==> src/rtl/mem_if_pkg.sv <==
// Shared types and helpers for the memory interface unit (MAR/MDR + req/ready sequencer).
package mem_if_pkg;

  typedef enum logic [1:0] {
    IDLE   = 2'd0,
    RD_ACC = 2'd1,
    WR_ACC = 2'd2,
    FIN    = 2'd3
  } state_t;

  // Width of the wait counter: just wide enough to hold TIMEOUT.
  function automatic int ctr_width(input int timeout);
    return (timeout < 1) ? 1 : $clog2(timeout + 1);
  endfunction

endpackage

==> src/rtl/mem_if_wait_ctr.sv <==
// Wait-state counter: clears, counts cycles without mem_ready, flags the TIMEOUT-th idle cycle.
module mem_if_wait_ctr
  import mem_if_pkg::*;
#(
  parameter int TIMEOUT = 15
) (
  input  logic clk,
  input  logic rst,
  input  logic clr,
  input  logic inc,
  output logic expire
);

  localparam int W = ctr_width(TIMEOUT);

  logic [W-1:0] cnt;

  // NOTE: sequential state uses non-blocking assignments only; reset is synchronous, so it lives inside the clocked branch.
  always_ff @(posedge clk) begin
    if (rst) begin
      cnt <= '0;
    end else if (clr) begin
      cnt <= '0;
    end else if (inc) begin
      cnt <= cnt + 1'b1;
    end
  end

  // Fires in the cycle whose increment would bring the count to TIMEOUT.
  assign expire = inc && !clr && (cnt == W'(TIMEOUT - 1));

endmodule

==> src/rtl/mem_if_unit.sv <==
// MAR/MDR register pair with a req/ready memory sequencer, bounded wait states and timeout error.
// Optional feature: define MAR_AUTOINC_EN to post-increment MAR on every completed access.
module mem_if_unit
  import mem_if_pkg::*;
#(
  parameter int DATA_W  = 16,
  parameter int ADDR_W  = 16,
  parameter int TIMEOUT = 15
) (
  input  logic              clk,
  input  logic              rst,
  input  logic [DATA_W-1:0] bus_in,
  output logic [DATA_W-1:0] bus_out,
  output logic              bus_out_en,
  input  logic              ld_mar,
  input  logic              ld_mdr,
  input  logic              drv_mdr,
  input  logic              rd_start,
  input  logic              wr_start,
  output logic [ADDR_W-1:0] mem_addr,
  output logic [DATA_W-1:0] mem_wdata,
  input  logic [DATA_W-1:0] mem_rdata,
  output logic              mem_rd,
  output logic              mem_wr,
  input  logic              mem_ready,
  output logic              busy,
  output logic              done,
  output logic              err
);

  state_t            state, state_n;
  logic [ADDR_W-1:0] mar;
  logic [DATA_W-1:0] mdr;
  logic              err_q, err_n;
  logic              in_access;
  logic              complete;
  logic              expire;

  assign in_access = (state == RD_ACC) || (state == WR_ACC);
  assign complete  = in_access && mem_ready;

  mem_if_wait_ctr #(
    .TIMEOUT(TIMEOUT)
  ) u_wait_ctr (
    .clk   (clk),
    .rst   (rst),
    .clr   (!in_access),
    .inc   (in_access && !mem_ready),
    .expire(expire)
  );

  always_ff @(posedge clk) begin
    if (rst) begin
      state <= IDLE;
      err_q <= 1'b0;
    end else begin
      state <= state_n;
      err_q <= err_n;
    end
  end

  // NOTE: every always_comb output gets a default first so no path can infer a latch.
  always_comb begin
    state_n = state;
    err_n   = 1'b0;
    case (state)
      IDLE: begin
        if (rd_start && wr_start) begin
          err_n = 1'b1;
        end else if (rd_start) begin
          state_n = RD_ACC;
        end else if (wr_start) begin
          state_n = WR_ACC;
        end
      end
      RD_ACC, WR_ACC: begin
        // Ready takes priority over a timeout landing in the same cycle.
        if (mem_ready) begin
          state_n = FIN;
        end else if (expire) begin
          state_n = IDLE;
          err_n   = 1'b1;
        end
      end
      FIN:     state_n = IDLE;
      default: state_n = IDLE;
    endcase
  end

  always_ff @(posedge clk) begin
    if (rst) begin
      mar <= '0;
      mdr <= '0;
    end else begin
      if (state == IDLE) begin
        if (ld_mar) mar <= bus_in[ADDR_W-1:0];
        if (ld_mdr) mdr <= bus_in;
      end
      if ((state == RD_ACC) && mem_ready) begin
        mdr <= mem_rdata;
      end
`ifdef MAR_AUTOINC_EN
      if (complete) begin
        mar <= mar + 1'b1;
      end
`else
      if (complete && 1'b0) begin
        mar <= mar;
      end
`endif
    end
  end

  // The MDR is only driven onto the bus while no access can be writing it.
  assign bus_out_en = (state == IDLE) && drv_mdr;
  assign bus_out    = bus_out_en ? mdr : '0;
  assign mem_addr   = mar;
  assign mem_wdata  = mdr;
  assign mem_rd     = (state == RD_ACC);
  assign mem_wr     = (state == WR_ACC);
  assign busy       = (state != IDLE);
  assign done       = (state == FIN);
  assign err        = err_q;

endmodule

==> config.mk <==
export PLATFORM = asap7
export DESIGN_NAME = mem_if_unit
export DESIGN_NICKNAME = d
export VERILOG_FILES = /design/src/rtl/mem_if_pkg.sv /design/src/rtl/mem_if_wait_ctr.sv /design/src/rtl/mem_if_unit.sv
export SDC_FILE = /design/constraint.sdc
export NUM_CORES = 1
export LEC_CHECK = 0
export BUFFER_PORTS_ARGS = -buffer_cell BUFx2_ASAP7_75t_R
export CORE_ASPECT_RATIO = 0.8
export CORE_MARGIN = 1
export CORE_UTILIZATION = 35
export CORNER = TC
export CTS_CLUSTER_SIZE = 24
export DETAILED_ROUTE_END_ITERATION = 12
export PLACE_DENSITY = 0.71
export SLEW_MARGIN = 20
export SYNTH_ARGS = -nofsm -noshare
export SYNTH_HDL_FRONTEND = slang
export SYNTH_HIERARCHICAL = 1
export SYNTH_MINIMUM_KEEP_SIZE = 0
export SYNTH_SLANG_ARGS = --single-unit
==> constraint.sdc <==
# times in ps, capacitances in fF
create_clock -name clk -period 380 [get_ports clk]
set_clock_uncertainty 15 [all_clocks]
set_input_delay 19 -clock clk [delete_from_list [all_inputs] [get_ports clk]]
set_output_delay 19 -clock clk [all_outputs]
set_load 1 [all_outputs]
==> flow_summary_export.csv, run 1 <==
group,metric,value,unit
worst_setup_path,reg2reg_depth,9,
clock_network,clock_path_buffers,2,
route,highest_layer,"M5",
power_and_ir_drop,power-per-cell-area,8660,mW/mm²
synthesis,yosys.cell_types.count,31,
clock_network,cts.sinks,39,
placement,dp_hpwl,597,µm
worst_setup_path,crit_type,"reg2reg",
synthesis,synth_common_cells,"AO21x1, INVx1, DFFHQNx1",
synthesis,ys_ff_latch,39,
placement,dpl-instance-area,38.2,µm²
synthesis,synth.cell_area,31.8,µm²
clock_network,cts_tree,"built",
clock_network,cts_setup_buffers,0,
route,wl_m2,337,µm
route,antenna_left,0,
clock_network,clk_latency,54,ps
timing,whs,5.75,ps
cells_and_area,syn_to_final_growth,33.2,%
power_and_ir_drop,internal_power,0.258,mW
route,drtIter0Drc,58,
cells_and_area,final_layout_size_suffix_gt1_frac,0.483,
cells_and_area,design_area,42.4,µm²
run_status,status,"finished, final reports clean",
floorplan,die_area,133,µm²
route,vias,2861,
global_route,grt_pass1_wl,1260,µm
clock_network,cts_resized,0,
worst_setup_path,endpoint_kind,"flip-flop",
floorplan,dieWidth,12.7,µm
power_and_ir_drop,pwr-share-comb,0.356,
cells_and_area,diodes,0,
power_and_ir_drop,p_clk_frac,0.246,
route,wl_per_cell,1.70,µm
worst_setup_path,start_kind,"flip-flop",
timing,relSlewSlack,0.343,
worst_setup_path,critPathMaxFanout,6,
synthesis,yosys_warnings,33,
power_and_ir_drop,p_switching,0.109,mW
cells_and_area,finalNonFillerCells,462,
placement,dp_cells,411,
synthesis,synth_fp_nets,315,
synthesis,synth_top_area_cell,"DFFHQNx1",
timing,hold_viol_final,0,
placement,port_buffers,93,
clock_network,hold_buffers,43,
timing,tightest_slew,210,ps
synthesis,synth.avg_cell_area,0.116,µm²
route,dr_wl_m3,330,µm
floorplan,die_y,10.5,µm
floorplan,top_level_ports,94,
timing,rsz0062_at_grt,"no",
timing,timing.final.crit_period,320,ps
timing,clock.fmax,3130,MHz
cells_and_area,layout.nets,439,
floorplan,num_rows,31,
synthesis,synth_most_common_cell,"AO21x1",
route,via_per_inst,6.19,
run,max-cap-violations,0,
global_route,grt_pass1_vias,2754,
placement,routabilityCongestion,0.569,
clock_network,cts_buffers,5,
timing,period_share,0.841,
route,routed_wl,787,µm
timing,slew_violations,0,
route,drt_pass1_iterations,4,
power_and_ir_drop,vdd_drop_max,0.00276,V
min_path,min_path_type,"in2reg",
global_route,grt.overflow.total,0,
floorplan,start_util,0.359,
power_and_ir_drop,switching_share,0.297,
global_route,grt_max_degree,38,
global_route,grt_use_total,0.0718,
synthesis,async_reset_ff_frac,0,
synthesis,seq_area_frac_synth,0.357,
min_path,holdPathStages,3,
synthesis,synthCells,275,
floorplan,coreArea,88.6,µm²
power_and_ir_drop,leakage,37.7,nW
timing,finalSetupViolations,0,
worst_setup_path,arrival,358,ps
synthesis,synthTopCellsByArea,"DFFHQNx1, AO21x1, OR3x1",
synthesis,synth_top_area_share,0.357,
clock_network,clockRootBuffer,"BUFx2",
worst_setup_path,worstPathRequired,418,ps
timing,tns,0,ps
power_and_ir_drop,total_power,0.367,mW
clock_network,clk_pin_slew,38,ps
route,wl_m4,84,µm
clock_network,cts_max_level,2,
route,drcViolationCount,0,
synthesis,synth_ff_type,"DFFHQNx1",
power_and_ir_drop,seq_power_share,0.398,
final cells by class:
class	instances	area, µm²
clock buffers	8	1.04
fillers	500	46.2
inverters	49	2.22
multi-input cells	164	15.7
flip-flops and latches	39	11.4
well taps	62	1.81
repair buffers	140	10.3
per-stage QoR:
stage / setup slack [ps] / util
after floorplan: 64.4 / -
after global placement: 69.0 / 0.432
after detailed placement: 64.1 / 0.432
after CTS: 61.8 / 0.479
after global routing: 51.4 / 0.479
final: 60.3 / 0.479
power by group through the flow:
stage / sequential, mW / combinational [mW] / clock, mW
after floorplan: 0.150 / 0.100 / 0
after CTS: 0.146 / 0.131 / 0.0911
after global routing: 0.147 / 0.138 / 0.0938
final: 0.146 / 0.131 / 0.0901
after detailed placement: 0.152 / 0.123 / 0
after global placement: 0.151 / 0.122 / 0
metal layers:
layer,vias up,global-route usage
M1,1180,-
M2,1425,0.174
M3,211,0.127
M4,45,0.0264
M5,0,0.0251
M6,0,0
M7,-,0
kinds of logic (layout without fill, tap and decap cells):
logic type / Yosys count / count (layout) / synth area share
buf+inv: 72 / 197 / 0.149
flops: 39 / 39 / 0.357
simple gates: 88 / 88 / 0.260
compound gates: 76 / 76 / 0.233
registers in the layout (all words and copies together) (netlist names):
signal / flops
err: 1
mem_addr: 16
mem_wdata: 16
state: 2
u_wait_ctr/cnt: 4
cells in the final DEF, fill, tap and decap left out:
| cell type | synthesis | final |
|---|---|---|
| OR2x2 | 1 | 1 |
| BUFx4f | 2 | 2 |
| OA211x2 | 16 | 16 |
| BUFx2 | 12 | 141 |
| AND5x1 | 3 | 3 |
| AO32x1 | 3 | 3 |
| BUFx24 | 0 | 1 |
| OAI21x1 | 1 | 1 |
| AND4x1 | 3 | 3 |
| NAND2x1 | 2 | 2 |
| INVx1 | 45 | 45 |
| NAND2x2 | 1 | 1 |
| OA21x2 | 2 | 2 |
| AOI21x1 | 2 | 2 |
| OR3x1 | 31 | 31 |
| BUFx3 | 2 | 4 |
| OR4x1 | 1 | 1 |
| AO221x1 | 1 | 1 |
| AO21x2 | 3 | 3 |
| AND2x4 | 2 | 2 |
| AO21x1 | 48 | 48 |
| NOR2x1 | 4 | 4 |
| AND3x2 | 8 | 8 |
| INVx2 | 3 | 3 |
| DFFHQNx1 | 39 | 39 |
| INVx3 | 1 | 1 |
| AND2x6 | 1 | 1 |
| AND2x2 | 6 | 6 |
| AND3x1 | 24 | 24 |
| NOR2x2 | 1 | 1 |
path summary, 6_finish.rpt:
| path | from | to | slack [ps] |
|---|---|---|---|
| worst max register to register | state[1]$_SDFFE_PP0P_ | state[0]$_SDFFE_PP0P_ | 60 |
| worst min-delay path | mem_ready | state[1]$_SDFFE_PP0P_ | 6 |
| worst min register to register | mem_wdata[9]$_SDFFE_PP0P_ | mem_wdata[9]$_SDFFE_PP0P_ | 64 |
| worst max-delay path | state[1]$_SDFFE_PP0P_ | state[0]$_SDFFE_PP0P_ | 60 |
critical path, stage by stage (launching register included):
cell      delay, ps
DFFHQNx1         79
INVx2            18
AND2x4           22
NOR2x1           20
NOR2x1           31
AND5x1           51
INVx1            15
OR3x1            30
AND4x1           18
BUFx2            20
Note: power is estimated with default switching activity, not from simulation.
==> run 2: changes to the inputs <==
==> constraint.sdc (replaced) <==
# times in ps, capacitances in fF
create_clock -name clk -period 330 [get_ports clk]
set_clock_uncertainty 15 [all_clocks]
set_input_delay 16.5 -clock clk [delete_from_list [all_inputs] [get_ports clk]]
set_output_delay 16.5 -clock clk [all_outputs]
set_load 1 [all_outputs]
==> run 2 against run 1 <==
Against the previous run: wire length grew 1.1%; combinational power grew 17%; critical path type is now reg2out; register-to-register slack lost 39 ps; clock power grew 20%; largest cell class unchanged; hold slack lost 2.7 ps; utilization grew 0.48 points; critical path depth shrank 5; die area is the same; global-route usage is essentially flat; design area grew 1.0%; critical endpoint is now bus_out[12].
==> flow_summary_export.csv, run 2 (synthesis gave the netlist of run 1 again) <==
group,metric,value,unit
timing,timing.final.crit_period,313,ps
worst_setup_path,start_kind,"flip-flop",
placement,dpl-instance-area,38.3,µm²
clock_network,cts_max_level,2,
clock_network,cts_buffers,5,
clock_network,clockRootBuffer,"BUFx2",
floorplan,top_level_ports,94,
worst_setup_path,critPathMaxFanout,37,
clock_network,cts.sinks,39,
global_route,grt_pass1_vias,2675,
worst_setup_path,path_cells,"BUFx3 > AND2x6 > AND3x1 > BUFx2",
cells_and_area,mostFrequentLayoutCells,"BUFx2, AO21x1, INVx1",
worst_setup_path,endpoint,"bus_out[12]",
route,drtIter0Drc,53,
timing,tns,0,ps
worst_setup_path,crit_type,"reg2out",
cells_and_area,final_layout_size_suffix_gt1_frac,0.489,
route,routed_wl,796,µm
clock_network,cts_tree,"built",
clock_network,clk_pin_slew,39,ps
cells_and_area,fin_util,0.483,
clock_network,clk_latency,54,ps
route,wl_m2,346,µm
timing,tightest_slew,86.4,ps
cells_and_area,layout.nets,444,
worst_setup_path,cpMaxStageDelayCell,"DFFHQNx1",
route,wl_per_cell,1.70,µm
worst_setup_path,worstPathRequired,299,ps
route,vias,2880,
floorplan,die_area,133,µm²
run_status,status,"finished, final reports clean",
clock_network,cts_setup_buffers,0,
clock_network,clock_path_buffers,2,
worst_setup_path,r2r-start,"state[1]$_SDFFE_PP0P_",
worst_setup_path,reg2reg_depth,8,
route,wl_m4,81,µm
placement,dp_hpwl,602,µm
route,drcViolationCount,0,
floorplan,num_rows,31,
power_and_ir_drop,vdd_drop_max,0.00301,V
timing,finalSetupViolations,0,
run,max-cap-violations,0,
timing,rsz0062_at_grt,"no",
timing,period_share,0.947,
timing,hold_viol_final,0,
route,drt_pass1_iterations,4,
power_and_ir_drop,power-per-cell-area,10000,mW/mm²
global_route,grt_use_total,0.0714,
floorplan,die_y,10.5,µm
cells_and_area,diodes,0,
floorplan,dieWidth,12.7,µm
route,via_per_inst,6.17,
placement,port_buffers,93,
placement,dpl_worst_slack,22.1,ps
cells_and_area,design_area,42.8,µm²
worst_setup_path,worst-r2r-setup-slack,21,ps
route,highest_layer,"M5",
worst_setup_path,worst_path_dominant_cell_family,"simple AND/OR/NAND/NOR gates",
worst_setup_path,arrival,281,ps
cells_and_area,syn_to_final_growth,34.5,%
cells_and_area,layout_commonest_cell,"BUFx2",
global_route,grt.overflow.total,0,
timing,setup_slack,17.3,ps
timing,clock.fmax,3200,MHz
global_route,grt_pass1_wl,1250,µm
worst_setup_path,slowest_delay,76,ps
route,antenna_left,0,
min_path,min_path_type,"in2reg",
worst_setup_path,cp.depth,4,
floorplan,coreArea,88.6,µm²
cells_and_area,fillCellCount,480,
power_and_ir_drop,leakage,38.2,nW
timing,relSlewSlack,0.730,
worst_setup_path,startpoint,"state[1]$_SDFFE_PP0P_",
clock_network,cts_resized,0,
placement,routabilityCongestion,0.565,
route,dr_wl_m3,328,µm
worst_setup_path,rr_endpoint,"err$_SDFF_PP0_",
global_route,grt_max_degree,38,
floorplan,start_util,0.359,
worst_setup_path,endpoint_kind,"primary output",
worst_setup_path,cp_num_buf_inv,2,
timing,slew_violations,0,
[run 2: worst min-delay path by stage]
stage	start	to	slack, ps	depth (start not counted)
final	mem_ready	state[1]$_SDFFE_PP0P_	3	3
after CTS	mem_ready	state[1]$_SDFFE_PP0P_	0.4	3
after global routing	mem_rdata[11]	mem_wdata[11]$_SDFFE_PP0P_	0.2	4
after floorplan	rst	mem_wdata[2]$_SDFFE_PP0P_	-4	1
after global placement	rst	mem_wdata[3]$_SDFFE_PP0P_	23	2
after detailed placement	rst	mem_wdata[2]$_SDFFE_PP0P_	24	2
[run 2: repair_timing]
item,in CTS,in global routing
hold endpoints to repair,23,1
endpoints found under the setup margin,0,0
hold buffers,46,1
[run 2: power by group]
part           switching (mW)  leakage, nW  internal, mW
combinational          0.0734         27.9        0.0797
clock                  0.0474         1.43        0.0610
sequential            0.00559         8.79         0.162
[run 2: layer usage]
metal,track usage,vias to the layer above
M4,0.0290,45
M7,0,-
M1,-,1190
M5,0.0257,0
M6,0,0
M2,0.176,1430
M3,0.121,215
[run 2: stage by stage]
step	power (mW)	cells	hold slack, ps
2_1_floorplan	0.289	275	-3.79
3_3_place_gp	0.315	412	23.5
3_5_place_dp	0.316	412	24.3
4_1_cts	0.430	466	0.374
5_1_grt	0.442	467	0.248
6_report	0.429	467	3.10
[run 2: cell type report]
class	count	area [µm²]	share of cell area
multi-input cells	164	15.7	0.367
well taps	62	1.81	0.0422
repair buffers	145	10.6	0.249
flip-flops and latches	39	11.4	0.266
inverters	49	2.22	0.0518
clock buffers	8	1.08	0.0252
[run 2: worst register-to-register path, delay by kind of cell, from the launching register on]
family / cells / stage delay, ps
flops: 1 / 75
simple gates: 5 / 144
buf+inv: 1 / 18
compound gates: 2 / 51
==> run 3: changes to the inputs <==
==> constraint.sdc (replaced) <==
# times in ps, capacitances in fF
create_clock -name clk -period 400 [get_ports clk]
set_clock_uncertainty 15 [all_clocks]
set_input_delay 20 -clock clk [delete_from_list [all_inputs] [get_ports clk]]
set_output_delay 20 -clock clk [all_outputs]
set_load 1 [all_outputs]
==> run 3 against run 2 <==
Against the previous run: final cell count decreased by 1.3%; register-to-register slack improved by 44 ps; design area decreased by 1.9%; setup slack improved by 48 ps; critical endpoint is now state[0]$_SDFFE_PP0P_.
==> flow_summary_export.csv, run 3 (synthesis gave the netlist of run 1 again) <==
group,metric,value,unit
global_route,grt.overflow.total,0,
clock_network,clk_pin_slew,33,ps
worst_setup_path,crit_type,"reg2reg",
global_route,grt-busiest-layer,"M2",
floorplan,die_y,10.5,µm
min_path,min_path_type,"in2reg",
cells_and_area,diodes,0,
run,max-cap-violations,0,
worst_setup_path,endpoint_kind,"flip-flop",
global_route,use_m3,0.131,
global_route,grt_pass1_vias,2704,
worst_setup_path,cp_common_cell,"NOR2x1",
clock_network,cts_max_level,2,
floorplan,dieWidth,12.7,µm
floorplan,start_util,0.359,
worst_setup_path,worst-r2r-setup-slack,65,ps
floorplan,coreArea,88.6,µm²
cells_and_area,syn_to_final_growth,31.9,%
worst_setup_path,slowest_delay,63,ps
power_and_ir_drop,total_power,0.328,mW
clock_network,cts_buffers,5,
power_and_ir_drop,vdd_drop_max,0.00253,V
cells_and_area,regArea,11.4,µm²
floorplan,num_rows,31,
worst_setup_path,rr_endpoint,"state[0]$_SDFFE_PP0P_",
timing,slew_violations,0,
worst_setup_path,cpMaxStageDelayCell,"DFFHQNx1",
timing,rsz0062_at_grt,"no",
clock_network,cts_tree,"built",
min_path,min_to,"state[1]$_SDFFE_PP0P_",
global_route,grt_max_degree,38,
worst_setup_path,cp_num_buf_inv,3,
power_and_ir_drop,leakage,37.0,nW
route,wl_m4,69,µm
route,wl_m2,356,µm
min_path,hp-start,"mem_ready",
placement,routabilityCongestion,0.561,
clock_network,cts_resized,0,
route,routed_wl,804,µm
route,via_per_inst,6.15,
global_route,grtUsagem2,0.179,
cells_and_area,final_layout_size_suffix_gt1_frac,0.481,
timing,tightest_slew,214,ps
min_path,holdPathStages,3,
worst_setup_path,startpoint,"state[0]$_SDFFE_PP0P_",
route,drcViolationCount,0,
route,vias,2833,
timing,timing.final.crit_period,335,ps
global_route,grt_use_m4,0.0261,
clock_network,cts.sinks,39,
run_status,status,"finished, final reports clean",
timing,hold_viol_final,0,
clock_network,clk_latency,53,ps
worst_setup_path,reg2reg_depth,9,
cells_and_area,fin_util,0.474,
worst_setup_path,arrival,375,ps
timing,tns,0,ps
timing,clock.fmax,2980,MHz
timing,relSlewSlack,0.330,
cells_and_area,mostFrequentLayoutCells,"BUFx2, AO21x1, INVx1",
cells_and_area,multiInputGateArea,15.7,µm²
cells_and_area,layout.nets,438,
floorplan,die_area,133,µm²
timing,finalSetupViolations,0,
global_route,grt_use_total,0.0734,
route,drt_pass1_iterations,4,
global_route,grt_pass1_wl,1290,µm
route,wl_per_cell,1.74,µm
route,dr_wl_m3,338,µm
worst_setup_path,r2r-start,"state[0]$_SDFFE_PP0P_",
placement,dp_hpwl,597,µm
clock_network,clockRootBuffer,"BUFx2",
route,antenna_left,0,
cells_and_area,fillCellCount,488,
floorplan,top_level_ports,94,
worst_setup_path,worstPathRequired,440,ps
worst_setup_path,path_cells,"BUFx3 > AND2x4 > NOR2x1 > NOR2x1 > AND5x1 > INVx1 > OR3x1 > AND4x1 > BUFx2",
route,drtIter0Drc,47,
worst_setup_path,start_kind,"flip-flop",
clock_network,clock_path_buffers,2,
placement,port_buffers,93,
worst_setup_path,critPathMaxFanout,22,
cells_and_area,layout_commonest_cell,"BUFx2",
worst_setup_path,worst_path_dominant_cell_family,"simple AND/OR/NAND/NOR gates",
timing,period_share,0.838,
power_and_ir_drop,power-per-cell-area,7810,mW/mm²
[run 3: cell count changes in the layout (fill, tap and decap cells not counted), sizes merged]
cell | before | now
BUF | 153 | 147
[run 3: final cells by class]
type                       count  area share
clock buffer                   8      0.0170
inverter                      49      0.0528
multi-input combinational    164       0.374
sequential                    39       0.271
tap                           62      0.0431
timing repair buffer         139       0.242
[run 3: stage by stage]
step	hold slack (ps)	cells	setup slack, ps	cell area [µm²]
finish	7.18	461	64.9	42.0
global placement	26.7	410	72.9	38.1
CTS	4.83	461	66.5	42.0
floorplan	-0.291	275	84.4	31.8
global route	6.26	461	52.6	42.0
detailed placement	27.0	410	67.6	38.1
[run 3: tightest hold or removal path: stages]
cell	delay, ps
BUFx2	25
AO221x1	30
AND4x1	17
[run 3: power breakdown]
part	internal [mW]	total, mW	leakage, nW	switching [mW]
Clock	0.0281	0.0653	0.784	0.0373
Sequential	0.134	0.138	8.79	0.00448
Combinational	0.0644	0.124	27.5	0.0599
Total	0.226	0.328	37.0	0.102
[run 3: what timing repair did]
item / CTS / global route
hold endpoints to repair: 22 / 0
setup buffers: 0 / 0
endpoints found under the setup margin: 0 / 0
hold buffers: 43 / 0
[run 3: per-layer routing]
layer / vias to the layer above / part of all wire
M6: 0 / 0
M5: 0 / 0.049
M4: 43 / 0.086
M2: 1435 / 0.44
M1: 1178 / -
M3: 177 / 0.42
M7: - / 0
[run 3: worst max-delay path by stage]
stage          depth (start not counted)  slack (ps)                    end
6_report                               9          65  state[0]$_SDFFE_PP0P_
5_1_grt                                8          53         err$_SDFF_PP0_
4_1_cts                                8          67         err$_SDFF_PP0_
3_5_place_dp                           8          68         err$_SDFF_PP0_
3_3_place_gp                           8          73         err$_SDFF_PP0_
2_1_floorplan                          8          84         err$_SDFF_PP0_
